`src/rtl/adder_arbiter_pkg.sv`:
```
// Shared types for the adder arbiter: FSM state encoding and default watchdog limit.
package adder_arb_pkg;

   typedef enum logic [1:0] {
      IDLE  = 2'd0,
      ISSUE = 2'd1,
      WAIT  = 2'd2,
      RESP  = 2'd3
   } arb_state_e;

   localparam int DEFAULT_TIMEOUT_CYC = 16;

endpackage

```
`src/rtl/adder_arbiter_if.sv`:
```
// Bundle of requester, response and adder-side signals around the adder arbiter.
interface adder_arbiter_if #(
   parameter int DATA_BIT = 64,
   parameter int NUM_REQ  = 4
);

   // Each channel transfers on a clock edge where its valid and ready are both high;
   // a requester keeps its operands stable while req_valid is high and not yet accepted.
   logic [NUM_REQ-1:0]          req_valid;
   logic [NUM_REQ-1:0]          req_ready;
   logic [NUM_REQ*DATA_BIT-1:0] req_summand;
   logic [NUM_REQ*DATA_BIT-1:0] req_addend;
   logic [NUM_REQ-1:0]          rsp_valid;
   logic [NUM_REQ-1:0]          rsp_ready;
   logic [DATA_BIT-1:0]         rsp_result;
   logic                        rsp_over_flow;
   logic                        rsp_error;
   logic                        add_enable;
   logic [DATA_BIT-1:0]         add_summand;
   logic [DATA_BIT-1:0]         add_addend;
   logic [DATA_BIT-1:0]         add_result;
   logic                        add_over_flow;
   logic                        add_valid;

   modport master (
      input  req_valid, req_summand, req_addend, rsp_ready,
      input  add_result, add_over_flow, add_valid,
      output req_ready, rsp_valid, rsp_result, rsp_over_flow, rsp_error,
      output add_enable, add_summand, add_addend
   );

   modport slave (
      output req_valid, req_summand, req_addend, rsp_ready,
      output add_result, add_over_flow, add_valid,
      input  req_ready, rsp_valid, rsp_result, rsp_over_flow, rsp_error,
      input  add_enable, add_summand, add_addend
   );

endinterface

```
`src/rtl/adder_arbiter_rr_picker.sv`:
```
// Combinational rotate-priority search: first asserted request after last_grant, with wrap.
module rr_picker #(
   parameter int NUM_REQ = 4,
   parameter int IDX_W   = $clog2(NUM_REQ)
) (
   input  logic [NUM_REQ-1:0] req_valid,
   input  logic [IDX_W-1:0]   last_grant,
   output logic               grant_valid,
   output logic [IDX_W-1:0]   grant_idx
);

   int cand;

   always_comb begin
      grant_valid = 1'b0;
      grant_idx   = '0;
      cand        = 0;
      // Distance 1 is checked first so the previous winner has lowest priority.
      for (int i = 1; i <= NUM_REQ; i++) begin
         cand = (int'(last_grant) + i) % NUM_REQ;
         if (!grant_valid && req_valid[IDX_W'(cand)]) begin
            grant_valid = 1'b1;
            grant_idx   = IDX_W'(cand);
         end
      end
   end

endmodule

```
`src/rtl/adder_arbiter.sv`:
```
// Round-robin arbiter sharing one adder among NUM_REQ requesters.
// Optional WAIT watchdog enabled by defining ADDER_ARB_TIMEOUT_EN.
module adder_arbiter
   import adder_arb_pkg::*;
#(
   parameter int DATA_BIT    = 64,
   parameter int NUM_REQ     = 4,
   parameter int TIMEOUT_CYC = DEFAULT_TIMEOUT_CYC
) (
   input  logic             clk,
   input  logic             reset_n,
   adder_arbiter_if.master  bus,
   output logic             busy,
   output logic [1:0]       dbg_state
);

   localparam int IDX_W = $clog2(NUM_REQ);

   localparam logic [1:0] S_IDLE  = 2'(IDLE);
   localparam logic [1:0] S_ISSUE = 2'(ISSUE);
   localparam logic [1:0] S_WAIT  = 2'(WAIT);
   localparam logic [1:0] S_RESP  = 2'(RESP);

   logic [1:0]          state;
   logic [IDX_W-1:0]    last_grant;
   logic [IDX_W-1:0]    win_idx;
   logic [DATA_BIT-1:0] op_summand;
   logic [DATA_BIT-1:0] op_addend;
   logic [DATA_BIT-1:0] res_q;
   logic                ovf_q;
   logic                grant_valid;
   logic [IDX_W-1:0]    grant_idx;

`ifdef ADDER_ARB_TIMEOUT_EN
   localparam int CNT_W = $clog2(TIMEOUT_CYC + 1);
   logic [CNT_W-1:0] wait_cnt;
   logic             err_q;
`else
   logic unused_timeout;
   assign unused_timeout = (TIMEOUT_CYC > 0);
`endif

   rr_picker #(
      .NUM_REQ (NUM_REQ),
      .IDX_W   (IDX_W)
   ) u_picker (
      .req_valid   (bus.req_valid),
      .last_grant  (last_grant),
      .grant_valid (grant_valid),
      .grant_idx   (grant_idx)
   );

   always_ff @(posedge clk) begin
      if (!reset_n) begin
         state      <= S_IDLE;
         last_grant <= IDX_W'(NUM_REQ - 1);
         win_idx    <= '0;
         op_summand <= '0;
         op_addend  <= '0;
         res_q      <= '0;
         ovf_q      <= 1'b0;
`ifdef ADDER_ARB_TIMEOUT_EN
         wait_cnt   <= '0;
         err_q      <= 1'b0;
`endif
      end else begin
         case (state)
            S_IDLE: begin
               if (grant_valid) begin
                  win_idx    <= grant_idx;
                  op_summand <= bus.req_summand[grant_idx*DATA_BIT +: DATA_BIT];
                  op_addend  <= bus.req_addend[grant_idx*DATA_BIT +: DATA_BIT];
                  state      <= S_ISSUE;
               end
            end
            S_ISSUE: begin
               // A zero-latency adder answers in the same cycle as the enable.
               if (bus.add_valid) begin
                  res_q <= bus.add_result;
                  ovf_q <= bus.add_over_flow;
`ifdef ADDER_ARB_TIMEOUT_EN
                  err_q <= 1'b0;
`endif
                  state <= S_RESP;
               end else begin
`ifdef ADDER_ARB_TIMEOUT_EN
                  wait_cnt <= '0;
`endif
                  state <= S_WAIT;
               end
            end
            S_WAIT: begin
               if (bus.add_valid) begin
                  res_q <= bus.add_result;
                  ovf_q <= bus.add_over_flow;
`ifdef ADDER_ARB_TIMEOUT_EN
                  err_q <= 1'b0;
`endif
                  state <= S_RESP;
               end
`ifdef ADDER_ARB_TIMEOUT_EN
               else if (wait_cnt == CNT_W'(TIMEOUT_CYC - 1)) begin
                  res_q <= '0;
                  ovf_q <= 1'b0;
                  err_q <= 1'b1;
                  state <= S_RESP;
               end else begin
                  wait_cnt <= wait_cnt + 1'b1;
               end
`endif
            end
            S_RESP: begin
               if (bus.rsp_ready[win_idx]) begin
                  last_grant <= win_idx;
                  state      <= S_IDLE;
               end
            end
            default: state <= S_IDLE;
         endcase
      end
   end

   always_comb begin
      bus.req_ready = '0;
      if (state == S_IDLE && grant_valid) begin
         bus.req_ready[grant_idx] = 1'b1;
      end
   end

   always_comb begin
      bus.rsp_valid = '0;
      if (state == S_RESP) begin
         bus.rsp_valid[win_idx] = 1'b1;
      end
   end

   assign bus.rsp_result    = res_q;
   assign bus.rsp_over_flow = ovf_q;
`ifdef ADDER_ARB_TIMEOUT_EN
   assign bus.rsp_error     = err_q;
`else
   assign bus.rsp_error     = 1'b0;
`endif
   assign bus.add_enable    = (state == S_ISSUE);
   assign bus.add_summand   = op_summand;
   assign bus.add_addend    = op_addend;
   assign busy              = (state != S_IDLE);
   assign dbg_state         = state;

endmodule
```
`src/flat_wrapper.sv`:
```
// flat-port wrapper written by rule: the top's interface ports become plain ports
module adder_arbiter_flat import adder_arb_pkg::*;
#(
   parameter int DATA_BIT    = 64,
   parameter int NUM_REQ     = 4,
   parameter int TIMEOUT_CYC = DEFAULT_TIMEOUT_CYC
)
  (clk, reset_n, busy, dbg_state, bus_req_valid, bus_req_summand, bus_req_addend, bus_rsp_ready, bus_add_result, bus_add_over_flow, bus_add_valid, bus_req_ready, bus_rsp_valid, bus_rsp_result, bus_rsp_over_flow, bus_rsp_error, bus_add_enable, bus_add_summand, bus_add_addend);
  adder_arbiter_if #(.DATA_BIT(DATA_BIT), .NUM_REQ(NUM_REQ)) bus_i ();
  input  logic clk;
  input  logic reset_n;
  output logic busy;
  output logic [1:0] dbg_state;
  input wire logic [$bits(bus_i.req_valid)-1:0] bus_req_valid;
  input wire logic [$bits(bus_i.req_summand)-1:0] bus_req_summand;
  input wire logic [$bits(bus_i.req_addend)-1:0] bus_req_addend;
  input wire logic [$bits(bus_i.rsp_ready)-1:0] bus_rsp_ready;
  input wire logic [$bits(bus_i.add_result)-1:0] bus_add_result;
  input wire logic [$bits(bus_i.add_over_flow)-1:0] bus_add_over_flow;
  input wire logic [$bits(bus_i.add_valid)-1:0] bus_add_valid;
  output wire logic [$bits(bus_i.req_ready)-1:0] bus_req_ready;
  output wire logic [$bits(bus_i.rsp_valid)-1:0] bus_rsp_valid;
  output wire logic [$bits(bus_i.rsp_result)-1:0] bus_rsp_result;
  output wire logic [$bits(bus_i.rsp_over_flow)-1:0] bus_rsp_over_flow;
  output wire logic [$bits(bus_i.rsp_error)-1:0] bus_rsp_error;
  output wire logic [$bits(bus_i.add_enable)-1:0] bus_add_enable;
  output wire logic [$bits(bus_i.add_summand)-1:0] bus_add_summand;
  output wire logic [$bits(bus_i.add_addend)-1:0] bus_add_addend;
  assign bus_i.req_valid = bus_req_valid;
  assign bus_i.req_summand = bus_req_summand;
  assign bus_i.req_addend = bus_req_addend;
  assign bus_i.rsp_ready = bus_rsp_ready;
  assign bus_i.add_result = bus_add_result;
  assign bus_i.add_over_flow = bus_add_over_flow;
  assign bus_i.add_valid = bus_add_valid;
  assign bus_req_ready = bus_i.req_ready;
  assign bus_rsp_valid = bus_i.rsp_valid;
  assign bus_rsp_result = bus_i.rsp_result;
  assign bus_rsp_over_flow = bus_i.rsp_over_flow;
  assign bus_rsp_error = bus_i.rsp_error;
  assign bus_add_enable = bus_i.add_enable;
  assign bus_add_summand = bus_i.add_summand;
  assign bus_add_addend = bus_i.add_addend;
  adder_arbiter #(.DATA_BIT(DATA_BIT), .NUM_REQ(NUM_REQ), .TIMEOUT_CYC(TIMEOUT_CYC)) u_core (.clk(clk), .reset_n(reset_n), .bus(bus_i), .busy(busy), .dbg_state(dbg_state));
endmodule
```
`config.mk`:
```
export PLATFORM = asap7
export DESIGN_NAME = adder_arbiter_flat
export DESIGN_NICKNAME = d
export VERILOG_FILES = /design/src/rtl/adder_arbiter_pkg.sv /design/src/rtl/adder_arbiter_if.sv /design/src/rtl/adder_arbiter_rr_picker.sv /design/src/rtl/adder_arbiter.sv /design/src/flat_wrapper.sv
export SDC_FILE = /design/constraint.sdc
export NUM_CORES = 1
export LEC_CHECK = 0
export ABC_AREA = 1
export BUFFER_PORTS_ARGS = -buffer_cell BUFx2_ASAP7_75t_R
export CAP_MARGIN = 0
export CORE_AREA = 3 3 24 24.2
export CORNER = BC
export CTS_CLUSTER_DIAMETER = 25
export DETAILED_ROUTE_END_ITERATION = 16
export DIE_AREA = 0 0 27 27.2
export PLACE_DENSITY = 0.79
export SKIP_LAST_GASP = 1
export SLEW_MARGIN = 15
export SYNTH_ARGS = -nofsm -noshare
export SYNTH_HDL_FRONTEND = slang
export SYNTH_HIERARCHICAL = 1
export SYNTH_MINIMUM_KEEP_SIZE = 0
export SYNTH_SLANG_ARGS = --single-unit
```
`constraint.sdc`:
```
# times in ps, capacitances in fF
create_clock -name clk -period 430 [get_ports clk]
set_clock_uncertainty 20 [all_clocks]
set_input_delay 107.5 -clock clk [delete_from_list [all_inputs] [get_ports clk]]
set_output_delay 107.5 -clock clk [all_outputs]
set_load 1 [all_outputs]
```
Word level (Yosys, flattened, before mapping)
Index checks and enable logic that the tools add are counted.
- register bits: 199
- input bits: 588
- output and inout bits: 206
- word-level logic and storage cells: 76
- add/subtract/negate cells: 4
- magnitude comparators: 8
- equality and inequality tests: 6
- shift-type cells: 2
- multiplexer cells: 33
- reduce and logical (&&, ||, !) cells: 16
- operator list (operator ; count):
    variable part select 256 x 9 -> 64 bit ; 2
    less-than comparator 2 x 4 -> 1 bit, second input constant ; 4
    2-to-1 mux 1 bit ; 16
    2-to-1 mux 2 bit ; 7
    binary-select mux 1 bit (select 2 bit) ; 5
    2-to-1 mux 4 bit ; 2
    case mux 2 bit (4 select lines) ; 1
    logical AND 1 bit ; 6
    less-than comparator 2 x 3 -> 1 bit, second input constant ; 2
    AND reduction 2 bit ; 3
    adder 2 x 1 -> 2 bit, second input constant ; 2
    adder 2 bit, second input constant ; 2
    demux 1 bit (select 2 bit) ; 2
    == test 2 bit, second input constant ; 2
    >= comparator 2 x 1 -> 1 bit, second input constant ; 2
    != test 2 x 1 -> 1 bit, second input constant ; 2
    logical NOT 1 bit ; 3
    AND reduction 3 bit ; 1
    == test 2 x 1 -> 1 bit, second input constant ; 1
    logical NOT 2 bit ; 1
    != test 2 bit, second input constant ; 1
    nonzero test 2 bit ; 1
    OR reduction 2 bit ; 1

Longest topological paths before layout
Gate-level depths: netlist (run 1).
- depth after elaboration: 19
- mapped depth: 16
- depth with buffers taken out: 13

By module
Netlist (run 1), hierarchy kept.
- by module, submodules not included (module ; times used ; cells an instance ; area each (um2) ; sequential area each (um2)):
    adder_arbiter ; 1 ; 1690 ; 191.100 ; 58.028
    rr_picker ; 1 ; 55 ; 5.453 ; 0.000

Worst setup path after synthesis (run 1)
OpenSTA, ideal clock, no wires.
- path type: input port to output port
- from: input bus_req_valid[3]
- to: output bus_req_ready[1]
- data arrival time: 273.5 ps
- data required time: 302.5 ps
- path slack: 29.0 ps
- stages on the path: 11
- buffers on the path: 2
- cells stage by stage: INVx1 -> NAND2x1 -> NAND2x1 -> NOR2x1 -> NOR2x2 -> NAND3x1 -> NAND3x1 -> INVx1 -> BUFx2 -> BUFx2 -> AND3x1
- cells in the longest elaborated chain, start to end: 18
- elaborated cells on any way between the ends: 33
- those cells by class: 2 x order compare; 23 x mux; 8 x reduce/logical
- RTL lines (what ; RTL line ; text):
    start: declaration ; flat_wrapper.sv:14 ; input wire logic [$bits(bus_i.req_valid)-1:0] bus_req_valid;
    binary-select mux 1 bit (select 2 bit) ; adder_arbiter_rr_picker.sv:21 ; if (!grant_valid && req_valid[IDX_W'(cand)]) begin
    2-to-1 mux 1 bit (not written as such) (2 in a row) ; adder_arbiter_rr_picker.sv:21 ;
    2-to-1 mux 1 bit ; adder_arbiter_rr_picker.sv:21 ;
    logical NOT 1 bit ; adder_arbiter_rr_picker.sv:21 ;
    logical AND 1 bit ; adder_arbiter_rr_picker.sv:21 ;
    2-to-1 mux 1 bit ; adder_arbiter_rr_picker.sv:21 ;
    logical NOT 1 bit ; adder_arbiter_rr_picker.sv:21 ;
    logical AND 1 bit ; adder_arbiter_rr_picker.sv:21 ;
    (+2 left out) ; -- ;
    logical AND 1 bit ; adder_arbiter_rr_picker.sv:21 ;
    2-to-1 mux 2 bit * ; adder_arbiter_rr_picker.sv:21 ;
    named net u_core.grant_idx[1] ; adder_arbiter.sv:32 ; logic [IDX_W-1:0] grant_idx;
    less-than comparator 2 x 3 -> 1 bit (not written as such) / >= comparator 2 x 1 -> 1 bit (equally long branches) ; adder_arbiter.sv:126 ; bus.req_ready[grant_idx] = 1'b1;
    logical AND 1 bit (not written as such) ; adder_arbiter.sv:126 ;
    2-to-1 mux 1 bit (not written as such) ; adder_arbiter.sv:126 ;
    demux 1 bit (select 2 bit) * ; adder_arbiter.sv:126 ;
    2-to-1 mux 4 bit * ; adder_arbiter.sv:125 ; if (state == S_IDLE && grant_valid) begin
    end: declaration ; flat_wrapper.sv:21 ; output wire logic [$bits(bus_i.req_ready)-1:0] bus_req_ready;
Mark *: on every way through the listed nets, which the timed path passes. The rest lies on a longest branch. The select of a mux whose other input is x is not followed.

Worst setup path after layout (run 1)
- from: register u_core.last_grant[0]
- to: output bus_req_ready[0]
- cells in the longest elaborated chain, start to end: 19
- elaborated cells on any way between the ends: 37
- those cells by class: 4 x add/sub; 2 x order compare; 23 x mux; 8 x reduce/logical
- RTL lines (what ; RTL line ; text):
    start: declaration ; adder_arbiter.sv:25 ; logic [IDX_W-1:0] last_grant;
    start signal: assignment ; adder_arbiter.sv:56 ; last_grant <= IDX_W'(NUM_REQ - 1);
    start signal: assignment ; adder_arbiter.sv:114 ; last_grant <= win_idx;
    adder 2 x 1 -> 2 bit ; adder_arbiter_rr_picker.sv:20 ; cand = (int'(last_grant) + i) % NUM_REQ;
    binary-select mux 1 bit (select 2 bit) ; adder_arbiter_rr_picker.sv:21 ;
    2-to-1 mux 1 bit (not written as such) (2 in a row) ; adder_arbiter_rr_picker.sv:21 ;
    2-to-1 mux 1 bit ; adder_arbiter_rr_picker.sv:21 ;
    logical NOT 1 bit ; adder_arbiter_rr_picker.sv:21 ;
    logical AND 1 bit ; adder_arbiter_rr_picker.sv:21 ;
    2-to-1 mux 1 bit ; adder_arbiter_rr_picker.sv:21 ;
    logical NOT 1 bit ; adder_arbiter_rr_picker.sv:21 ;
    (+3 left out) ; -- ;
    logical AND 1 bit ; adder_arbiter_rr_picker.sv:21 ;
    2-to-1 mux 2 bit * ; adder_arbiter_rr_picker.sv:21 ;
    named net u_core.grant_idx[0] ; adder_arbiter.sv:32 ;
    less-than comparator 2 x 3 -> 1 bit (not written as such) / >= comparator 2 x 1 -> 1 bit (equally long branches) ; adder_arbiter.sv:126 ;
    logical AND 1 bit (not written as such) ; adder_arbiter.sv:126 ;
    2-to-1 mux 1 bit (not written as such) ; adder_arbiter.sv:126 ;
    demux 1 bit (select 2 bit) * ; adder_arbiter.sv:126 ;
    2-to-1 mux 4 bit * ; adder_arbiter.sv:125 ;
Marked as above.

==> results of run 1 <==
-- cell usage after synthesis, drive strengths merged --
| cell type | instances | area (µm²) |
|---|---|---|
| INV | 218 | 9.637 |
| XNOR2 | 2 | 0.3499 |
| OAI21 | 5 | 0.5832 |
| OR3 | 1 | 0.08748 |
| NOR2 | 211 | 18.52 |
| AND2 | 65 | 5.686 |
| AO21 | 129 | 11.28 |
| TIELO | 1 | 0.04374 |
| NAND3 | 4 | 0.6415 |
| BUF | 152 | 12.70 |
| NAND2 | 31 | 2.887 |
| DFFHQN | 199 | 58.03 |
| AND3 | 9 | 0.7873 |
| OA21 | 578 | 58.99 |
| AOI21 | 139 | 16.21 |
| OA211 | 1 | 0.1166 |
-- state kept, by name (all words and copies together) (netlist names) --
signal                    flops
u_core/bus.add_addend        64
u_core/bus.add_summand       64
u_core/bus.rsp_result        64
u_core/dbg_state              2
u_core/last_grant             2
u_core/win_idx                2
u_core/bus.rsp_over_flow      1
-- logic make-up (layout without fill, tap and decap cells) --
| kind of cell | count (synthesis) | after routing |
|---|---|---|
| AOI/OAI and AO/OA | 852 | 852 |
| DFF | 199 | 199 |
| other | 1 | 1 |
| and+or+nand+nor | 321 | 321 |
| buffers and inverters | 370 | 1083 |
| xor gates and xnor gates | 2 | 2 |
-- worst max path at each step --
stage	start	slack (ps)	end	cells past startpoint
final	u_core/last_grant[0]	19	bus_req_ready[0]	13
after global routing	u_core/last_grant[0]	0.3	bus_req_ready[2]	11
after global placement	bus_req_valid[3]	19	bus_req_ready[0]	13
after detailed placement	bus_req_valid[2]	17	bus_req_ready[0]	13
after CTS	u_core/last_grant[0]	4	bus_req_ready[2]	11
after floorplan	bus_req_valid[3]	29	bus_req_ready[1]	11
-- what timing repair did --
action	4_1_cts	5_1_grt
gates resized for setup	2	5
pin swaps	0	3
endpoints found under the setup margin	3	4
setup buffers	2	2
-- worst register-to-register path, delay by kind of cell, from the launching register on --
kind	cells	stage delay, ps
and+or+nand+nor	6	76
buffers and inverters	7	122
DFF	1	40
AOI/OAI and AO/OA	4	106
-- layer usage --
| metal | part of all wire, % | global-route usage, % | wire length, µm | vias up |
|---|---|---|---|---|
| M4 | 20 | 13.56 | 1805 | 571 |
| M2 | 28 | 22.67 | 2465 | 9266 |
| M3 | 36 | 21.47 | 3208 | 1650 |
| M7 | 0.29 | 0.3738 | 26 | - |
| M1 | - | - | - | 7137 |
| M6 | 0.25 | 0.4575 | 22 | 8 |
| M5 | 15 | 11.92 | 1326 | 10 |
-- final cells by class --
type                            instances  area share [%]
Sequential cell                       199           22.50
Tie cell                                1         0.01696
Timing Repair Buffer                  833           24.05
Clock buffer                           21           1.639
Inverter                              218           3.782
Tap cell                              154           1.741
Multi-Input combinational cell       1175           45.20
Clock inverter                         11           1.074
-- metrics by stage --
step / instances / utilization, % / worst slack, ps / total power, mW
2_1_floorplan: 1745 / - / 28.95 / 2.200
3_3_place_gp: 2576 / 57.47 / 19.06 / 2.529
3_5_place_dp: 2576 / 57.47 / 16.51 / 2.542
4_1_cts: 2610 / 59.14 / 3.872 / 3.147
5_1_grt: 2612 / 59.21 / 0.3171 / 3.241
6_report: 2612 / 59.21 / 19.11 / 3.140
-- power by group --
part           switching, mW  internal (mW)  total [mW]
Sequential            0.0671          0.874       0.941
Combinational          0.771          0.815        1.59
Clock                  0.310          0.303       0.613
==> results.sh, run 1 <==
export IMPL_run_status="completed"
export IMPL_gp_congestion=0.6210
export IMPL_clkTransAtPathRegs_ps=15
export IMPL_powerDensity_mw_per_mm2=12180
export IMPL_syn_area_um2=196.6
export IMPL_syn_inst=1745
export IMPL_fp_dieArea_um2=734.4
export IMPL_synth_xor_xnor_area_share_pct=0.1780
export IMPL_cp_slowest_stage_delay_ps=40
export IMPL_first_pass_iters=4
export IMPL_timing_final_crit_period_ps=410.9
export IMPL_cts_root_buf="BUFx4"
export IMPL_vias_per_cell=7.137
export IMPL_grt_start_max_net_pins=76
export IMPL_cts_buffers=17
export IMPL_hpwlAfterDp_mm=7.498
export IMPL_worst_r2r_setup_slack_ps=54
export IMPL_htreeDepth=4
export IMPL_yosysSeqAreaShare_pct=29.52
export IMPL_dieHeight_um=27.20
export IMPL_ant_nets=0
export IMPL_r2r_end="u_core/bus.add_addend[17]"
export IMPL_drc_errors=0
export IMPL_ys_warn_count=34
export IMPL_rsz0062_at_grt="no"
export IMPL_period_share_pct=95.56
export IMPL_io_pins=794
export IMPL_vdd_drop_max_uv=4676
export IMPL_drv_slew=0
export IMPL_finalInstanceArea_um2=257.9
export IMPL_r2r_start="u_core/last_grant[0]"
export IMPL_drt_iter0_markers=331
export IMPL_relSlewSlack_pct=36.70
export IMPL_synth_compound_area_share_pct=44.36
export IMPL_num_antenna_cells=0
export IMPL_yosys_cell_types_count=25
export IMPL_cp_max_fo=10
export IMPL_min_to="u_core/bus.add_summand[21]"
export IMPL_critical_path_top_delay_family="simple AND/OR/NAND/NOR gates"
export IMPL_clkSinkCount=199
export IMPL_cp_cell_sequence="INVx2, BUFx6f, NAND2x1, NAND2x1, NAND2x2, INVx2, NOR2x1, NOR2x1, AOI21x1, INVx3, NAND2x1, NOR2x1, BUFx2"
export IMPL_required_ps=303
export IMPL_overflow=0
export IMPL_area_growth_pct=31.21
export IMPL_wire_per_inst_um=3.389
export IMPL_layout_common_cells="BUFx2, OA21x2, INVx1, NOR2x1, DFFHQNx1"
export IMPL_layout_nets=3033
export IMPL_cp_end_kind="output port"
export IMPL_drive_gt1_share_pct=62.12
export IMPL_synth_nets=2333
export IMPL_fin_hold_ws_ps=25.53
export IMPL_final_common_cell="BUFx2"
export IMPL_core_area_um2=435.6
export IMPL_synthAdderAreaFrac_pct=0
export IMPL_portBuffers=792
export IMPL_grt_use_total_pct=13.83
export IMPL_holdCritPathClass="reg -> reg"
export IMPL_n_fill_cell=2394
export IMPL_fmax_ghz=2.434
export IMPL_cts_tree="built"
export IMPL_cpMaxStageDelayCell="DFFHQNx1"
export IMPL_hold_path_cell_count=2
export IMPL_regArea_um2=58.03
export IMPL_multi_input_area_um2=116.6
export IMPL_worstSetupStartpointType="register"
export IMPL_place_area_um2=250.4
export IMPL_ff2ff_path_depth=17
export IMPL_crit_buf_inv=5
export IMPL_vias=18640
export IMPL_synth_simple_area_share_pct=14.55
export IMPL_min_from="u_core/bus.add_summand[21]"
export IMPL_p_leak_nw=155.1
export IMPL_grt_pass1_wl_mm=11.94
export IMPL_fp_row_count=77
export IMPL_hold_viol_final=0
export IMPL_clockBufferDepth=2
export IMPL_die_w_um=27
export IMPL_critical_path_arrival_ps=283
export IMPL_synth_area_per_cell_um2=0.1126
export IMPL_wirelength_mm=8.853
export IMPL_start_util_pct=45.12
export IMPL_synth_comb_area_leader="compound AO/OA/AOI/OAI gates"
export IMPL_critPathKind="reg -> out"
export IMPL_cap_viol_max_count=0
export IMPL_setup_viol=0
export IMPL_tightest_slew_ps=202.5
export IMPL_cts_hold_buf=0
export IMPL_fin_setup_tns_ps=0
export IMPL_grt_pass1_vias=17460
export IMPL_clk_latency_ps=67
export IMPL_ys_seq_elements=199
Note: power is estimated with default switching activity, not from simulation.
==> run 2: changes to the inputs <==
Settings changed: ABC_AREA 1 to not set, CORE_AREA 3 3 24 24.2 to 3 3 24.2 24.4, DIE_AREA 0 0 27 27.2 to 0 0 27.2 27.4, PLACE_DENSITY 0.79 to 0.75.
==> run 2 against run 1 <==
Combinational power shrank 21%. Power is 7.1% lower. Sequential power up 8%. Count of clock-buffer cells in the layout grew 4. Clock power grew 3.9%. Die area is 1.5% higher. Largest cell class unchanged. First-iteration DRC count grew 87%. Synthesized area fell by 5.8%. Global-route usage down 0.43 points. Wire length down 1.0%.
==> results.sh, run 2 <==
export IMPL_holdCritPathClass="reg -> reg"
export IMPL_layout_nets=3046
export IMPL_fin_setup_tns_ps=0
export IMPL_yosysSeqAreaShare_pct=31.33
export IMPL_start_util_pct=41.55
export IMPL_fmax_ghz=2.472
export IMPL_ff2ff_path_depth=9
export IMPL_cts_buffers=17
export IMPL_period_share_pct=94.06
export IMPL_synth_area_per_cell_um2=0.1052
export IMPL_critical_path_top_delay_family="buffers and inverters"
export IMPL_vias=18450
export IMPL_switching_share_pct=31.65
export IMPL_use_m3_pct=22.02
export IMPL_first_pass_iters=4
export IMPL_core_area_um2=445.8
export IMPL_grt_use_total_pct=13.40
export IMPL_powerDensity_mw_per_mm2=11980
export IMPL_multi_input_area_um2=93.40
export IMPL_pwr_share_clk_pct=21.8
export IMPL_min_from="u_core/bus.add_summand[14]"
export IMPL_yosys_area_top_type="DFFHQNx1"
export IMPL_dieHeight_um=27.40
export IMPL_drv_slew=0
export IMPL_clockBufferDepth=2
export IMPL_grt_pass1_vias=16940
export IMPL_power_mw=2.918
export IMPL_tightest_slew_ps=262.6
export IMPL_async_reset_ff_share_pct=0
export IMPL_clkTransAtPathRegs_ps=14
export IMPL_syn_area_um2=185.2
export IMPL_area_growth_pct=31.50
export IMPL_grt_use_m2_pct=21.03
export IMPL_hold_path_cell_count=2
export IMPL_combPwrFrac_pct=43.2
export IMPL_hold_viol_final=0
export IMPL_clk_latency_ps=73
export IMPL_overflow=0
export IMPL_synthTopCellsByArea="DFFHQNx1, OA211x2, INVx1, AO21x1, AO32x1"
export IMPL_vias_per_cell=7.024
export IMPL_yosys_area_top_type_share_pct=31.33
export IMPL_worst_r2r_setup_slack_ps=47
export IMPL_setup_viol=0
export IMPL_switchingPower_mw=0.9234
export IMPL_cp_max_fo=13
export IMPL_crit_top_cell="INVx1"
export IMPL_required_ps=303
export IMPL_wire_per_inst_um=3.337
export IMPL_seq_power_share_pct=35.0
export IMPL_final_util_pct=54.63
export IMPL_cp_slowest_stage_delay_ps=39
export IMPL_regArea_um2=58.03
export IMPL_run_status="completed"
export IMPL_num_antenna_cells=0
export IMPL_clkSinkCount=199
export IMPL_vdd_drop_max_uv=3897
export IMPL_hpwlAfterDp_mm=7.367
export IMPL_cp_end_kind="output port"
export IMPL_fp_dieArea_um2=745.3
export IMPL_cp_cell_sequence="INVx1, INVx1, OR3x1, OA211x2, AOI21x1, INVx1, AND3x1, BUFx2"
export IMPL_r2r_end="u_core/bus.add_summand[22]"
export IMPL_wirelength_mm=8.762
export IMPL_min_to="u_core/bus.add_summand[14]"
export IMPL_grt_pass1_wl_mm=11.80
export IMPL_p_leak_nw=159.6
export IMPL_synth_nets=2348
export IMPL_m4_usage_pct=16.17
export IMPL_ant_nets=0
export IMPL_final_common_cell="BUFx2"
export IMPL_crit_buf_inv=4
export IMPL_ys_warn_count=34
export IMPL_grt_start_max_net_pins=123
export IMPL_cap_viol_max_count=0
export IMPL_rsz0062_at_grt="no"
export IMPL_critPathKind="reg -> out"
export IMPL_syn_inst=1760
export IMPL_drc_errors=0
export IMPL_synthTopCellsByCount="INVx1, AO21x1, DFFHQNx1"
export IMPL_n_fill_cell=2410
export IMPL_r2r_start="u_core/last_grant[1]"
export IMPL_portBuffers=792
export IMPL_layout_common_cells="BUFx2, INVx1, AO21x1, DFFHQNx1, OA211x2"
export IMPL_ys_seq_elements=199
export IMPL_io_pins=794
export IMPL_fp_row_count=78
export IMPL_relSlewSlack_pct=17.94
export IMPL_ys_flop_type="DFFHQNx1"
export IMPL_yosys_cell_types_count=30
export IMPL_worstSetupStartpointType="register"
export IMPL_cts_setup_buffers=0
export IMPL_timing_final_crit_period_ps=404.5
export IMPL_drt_iter0_markers=619
export IMPL_cts_resized=0
export IMPL_critical_path_arrival_ps=277
export IMPL_yosysMostFrequentCell="INVx1"
export IMPL_htreeDepth=4
export IMPL_die_w_um=27.20
export IMPL_grt_busiest_layer="M3"
export IMPL_drive_gt1_share_pct=54.05
export IMPL_cts_hold_buf=0
export IMPL_gp_congestion=0.6073
export IMPL_cts_tree="built"
export IMPL_internal_power_mw=1.994
export IMPL_cts_root_buf="BUFx4"
export IMPL_cpMaxStageDelayCell="DFFHQNx1"
-- run 2: cell type report --
type,instances,share of cell area (%)
Tie cell,1,0.01796
Inverter,464,8.345
Tap cell,156,1.868
Multi-Input combinational cell,950,38.35
Clock buffer,25,2.191
Sequential cell,199,23.83
Timing Repair Buffer,825,25.18
Clock inverter,6,0.2275
-- run 2: power groups by stage --
stage / sequential (mW) / combinational [mW] / clock, mW
floorplan: 1.04 / 0.897 / 0
global placement: 1.04 / 1.24 / 0
detailed placement: 1.05 / 1.25 / 0
CTS: 1.02 / 1.26 / 0.642
global route: 1.03 / 1.31 / 0.662
finish: 1.02 / 1.26 / 0.637
-- run 2: worst reg2reg max path, stage delays in order, from the launching register on --
cell and delay, ps:
DFFHQNx1 40, INVx1 15, INVx1 14, OR3x1 14, OA211x2 20, AOI21x1 24
BUFx6f 33, OA211x2 164, INVx1 8, AO32x2 20
-- run 2: metrics by stage --
stage	worst slack (ps)	area, µm²	hold WS (ps)	cells
finish	25.53	243.6	23.44	2626
global route	10.97	243.6	23.31	2626
CTS	26.00	243.6	23.66	2626
detailed placement	32.56	237.7	23.24	2595
global placement	31.95	237.7	23.02	2595
floorplan	48.66	185.2	24.90	1760
-- run 2: worst max path at each step --
stage,startpoint,to,slack [ps],depth (start not counted)
floorplan,bus_req_valid[3],bus_req_ready[0],49,8
global placement,bus_req_valid[3],bus_req_ready[1],32,8
detailed placement,bus_req_valid[3],bus_req_ready[1],33,8
CTS,u_core/last_grant[1],bus_req_ready[1],26,8
global route,u_core/last_grant[1],bus_req_ready[1],11,8
finish,u_core/last_grant[1],bus_req_ready[1],26,8
-- run 2: routing by layer --
| layer | wire length, µm | up-vias |
|---|---|---|
| M7 | 0 | - |
| M6 | 2 | 2 |
| M5 | 931 | 4 |
| M4 | 2168 | 474 |
| M3 | 3332 | 1774 |
| M2 | 2327 | 9107 |
| M1 | - | 7084 |
-- run 2: kinds of logic (layout without fill, tap and decap cells) --
family	after synthesis	count (layout)	share of synthesized area (%)
other cells	1	1	0.02362
simple gates	416	416	19.81
xor+xnor	1	1	0.08659
compound gates	533	533	30.53
flops	199	199	31.33
buf+inv	610	1320	18.22
==> run 3: changes to the inputs <==
Settings changed: CELL_PAD_IN_SITES_DETAIL_PLACEMENT set to 0, CELL_PAD_IN_SITES_GLOBAL_PLACEMENT set to 1, CORE_AREA 3 3 24.2 24.4 to not set, CORE_MARGIN set to 3, CORE_UTILIZATION set to 33, DIE_AREA 0 0 27.2 27.4 to not set, PLACE_DENSITY 0.75 to 0.83.
==> run 3 against run 2 <==
Hold slack worse by 0.057 ps. Global-route usage down 1.8 points. Final cell count up 0.80%. Core utilization down 9.4 points. Register-to-register slack better by 15 ps. First-iteration DRC count down 22%. Largest power group unchanged. Combinational power about the same. Worst setup slack better by 13 ps. Fmax up 3.2%.
==> results.sh, run 3 (synthesis results as in run 2) <==
export IMPL_run_status="completed"
export IMPL_cts_hold_buf=0
export IMPL_rsz0062_at_grt="no"
export IMPL_cts_resized=0
export IMPL_cts_buffers=17
export IMPL_fmax_ghz=2.551
export IMPL_pwr_share_clk_pct=26.9
export IMPL_cp_end_kind="output port"
export IMPL_worstSetupStartpointType="register"
export IMPL_clkSinkCount=199
export IMPL_switchingPower_mw=0.9916
export IMPL_p_leak_nw=162.8
export IMPL_switching_share_pct=31.72
export IMPL_fin_ws_ps=38.03
export IMPL_cp_slowest_stage_delay_ps=37
export IMPL_grt_pass1_vias=17010
export IMPL_m4_length_mm=1.980
export IMPL_vias_per_cell=6.947
export IMPL_final_util_pct=45.22
export IMPL_internal_power_mw=2.134
export IMPL_seq_power_share_pct=32.7
export IMPL_combPwrFrac_pct=40.4
export IMPL_die_w_um=29.69
export IMPL_m2_length_mm=2.564
export IMPL_grt_start_max_net_pins=96
export IMPL_place_area_um2=238.8
export IMPL_cp_max_fo=10
export IMPL_wirelength_mm=8.896
export IMPL_layout_common_cells="BUFx2, INVx1, AO21x1, DFFHQNx1, OA211x2"
export IMPL_finalInstanceArea_um2=248.4
export IMPL_core_area_um2=549.2
export IMPL_overflow=0
export IMPL_n_fill_cell=2967
export IMPL_vdd_drop_max_uv=4191
export IMPL_dpl_worst_slack_ps=42.09
export IMPL_ant_nets=0
export IMPL_grt_pass1_wl_mm=12.01
export IMPL_hold_viol_final=0
export IMPL_fp_row_count=86
export IMPL_clkTransAtPathRegs_ps=13
export IMPL_timing_final_crit_period_ps=392.0
export IMPL_period_share_pct=91.15
export IMPL_fp_dieArea_um2=881.5
export IMPL_cpMaxStageDelayCell="DFFHQNx1"
export IMPL_drive_gt1_share_pct=54.14
export IMPL_dieHeight_um=29.69
export IMPL_hpwlAfterDp_mm=7.468
export IMPL_wl_m3_mm=3.264
export IMPL_grt_use_total_pct=11.61
export IMPL_cts_setup_buffers=0
export IMPL_clk_latency_ps=70
export IMPL_cap_viol_max_count=0
export IMPL_io_pins=794
export IMPL_min_from="u_core/bus.add_addend[23]"
export IMPL_tightest_slew_ps=236.2
export IMPL_drv_slew=0
export IMPL_clockBufferDepth=2
export IMPL_final_common_cell="BUFx2"
export IMPL_r2r_end="u_core/bus.add_addend[42]"
export IMPL_relSlewSlack_pct=26.19
export IMPL_required_ps=303
export IMPL_gp_congestion=0.6157
export IMPL_fin_setup_tns_ps=0
export IMPL_drc_errors=0
export IMPL_holdCritPathClass="reg -> reg"
export IMPL_portBuffers=792
export IMPL_ff2ff_path_depth=9
export IMPL_critPathKind="reg -> out"
export IMPL_powerDensity_mw_per_mm2=12590
export IMPL_cts_tree="built"
export IMPL_layout_nets=3050
export IMPL_critical_path_arrival_ps=264
export IMPL_hold_path_cell_count=2
export IMPL_drt_iter0_markers=485
export IMPL_crit_top_cell="INVx1"
export IMPL_start_util_pct=33.72
export IMPL_cts_root_buf="BUFx8"
export IMPL_first_pass_iters=4
export IMPL_num_antenna_cells=0
export IMPL_r2r_start="u_core/last_grant[1]"
export IMPL_area_growth_pct=34.09
export IMPL_min_to="u_core/bus.add_addend[23]"
export IMPL_cp_cell_sequence="INVx1, INVx1, OR3x1, OA211x2, AOI21x1, INVx1, AND3x1, BUFx2"
export IMPL_worst_r2r_setup_slack_ps=61
export IMPL_vias=18390
export IMPL_wire_per_inst_um=3.361
export IMPL_htreeDepth=4
export IMPL_setup_viol=0
run 3: changes by cell type in the layout (fill, tap and decap cells not counted), moves of 2 or more:
cell          change
BUFx10           -16
BUFx16f          +16
BUFx3             +4
BUFx4f            -3
CKINVDCx5p33      +2
CKINVDCx6p67      +3
run 3: layer usage:
| metal | global-route usage [%] | share of wire [%] | vias to the layer above |
|---|---|---|---|
| M1 | - | - | 7093 |
| M2 | 18.84 | 29 | 9225 |
| M3 | 18.13 | 37 | 1568 |
| M4 | 13.33 | 22 | 496 |
| M5 | 8.505 | 12 | 6 |
| M6 | 0 | 0.10 | 0 |
| M7 | 0 | 0 | - |
run 3: worst max-delay path by stage:
| stage | startpoint | endpoint | slack [ps] | depth (start not counted) |
|---|---|---|---|---|
| 2_1_floorplan | bus_req_valid[3] | bus_req_ready[0] | 49 | 8 |
| 3_3_place_gp | bus_req_valid[3] | u_core/bus.add_addend[54] | 45 | 11 |
| 3_5_place_dp | bus_req_valid[3] | u_core/bus.add_summand[0] | 42 | 11 |
| 4_1_cts | u_core/last_grant[1] | bus_req_ready[1] | 37 | 8 |
| 5_1_grt | u_core/last_grant[1] | bus_req_ready[1] | 26 | 8 |
| 6_report | u_core/last_grant[1] | bus_req_ready[1] | 38 | 8 |
run 3: final cells by class:
class	instances	area, µm²	area share (%)
Inverter	464	20.32	8.184
Tap cell	172	5.016	2.019
Timing Repair Buffer	829	61.97	24.95
Multi-Input combinational cell	950	93.40	37.61
Tie cell	1	0.04374	0.01761
Clock buffer	21	6.853	2.759
Sequential cell	199	58.03	23.37
Clock inverter	11	2.726	1.098
run 3: critical path, delay by kind of cell, from the launching register on:
| family | cells | cell delay [ps] |
|---|---|---|
| DFF | 1 | 37 |
| AOI/OAI and AO/OA | 2 | 55 |
| and+or+nand+nor | 2 | 36 |
| buffers and inverters | 4 | 63 |
run 3: power groups by stage:
stage	registers, mW	logic (mW)	clock network (mW)
floorplan	1.04	0.897	0
global placement	1.04	1.26	0
detailed placement	1.05	1.26	0
CTS	1.02	1.27	0.847
global route	1.03	1.33	0.872
finish	1.02	1.26	0.841
run 3: through the flow:
stage	std cells	total power [mW]	hold WS, ps
detailed placement	2615	2.309	23.30
finish	2647	3.126	23.38
global route	2647	3.225	24.41
floorplan	1760	1.936	24.90
CTS	2647	3.138	23.64
global placement	2615	2.301	23.00
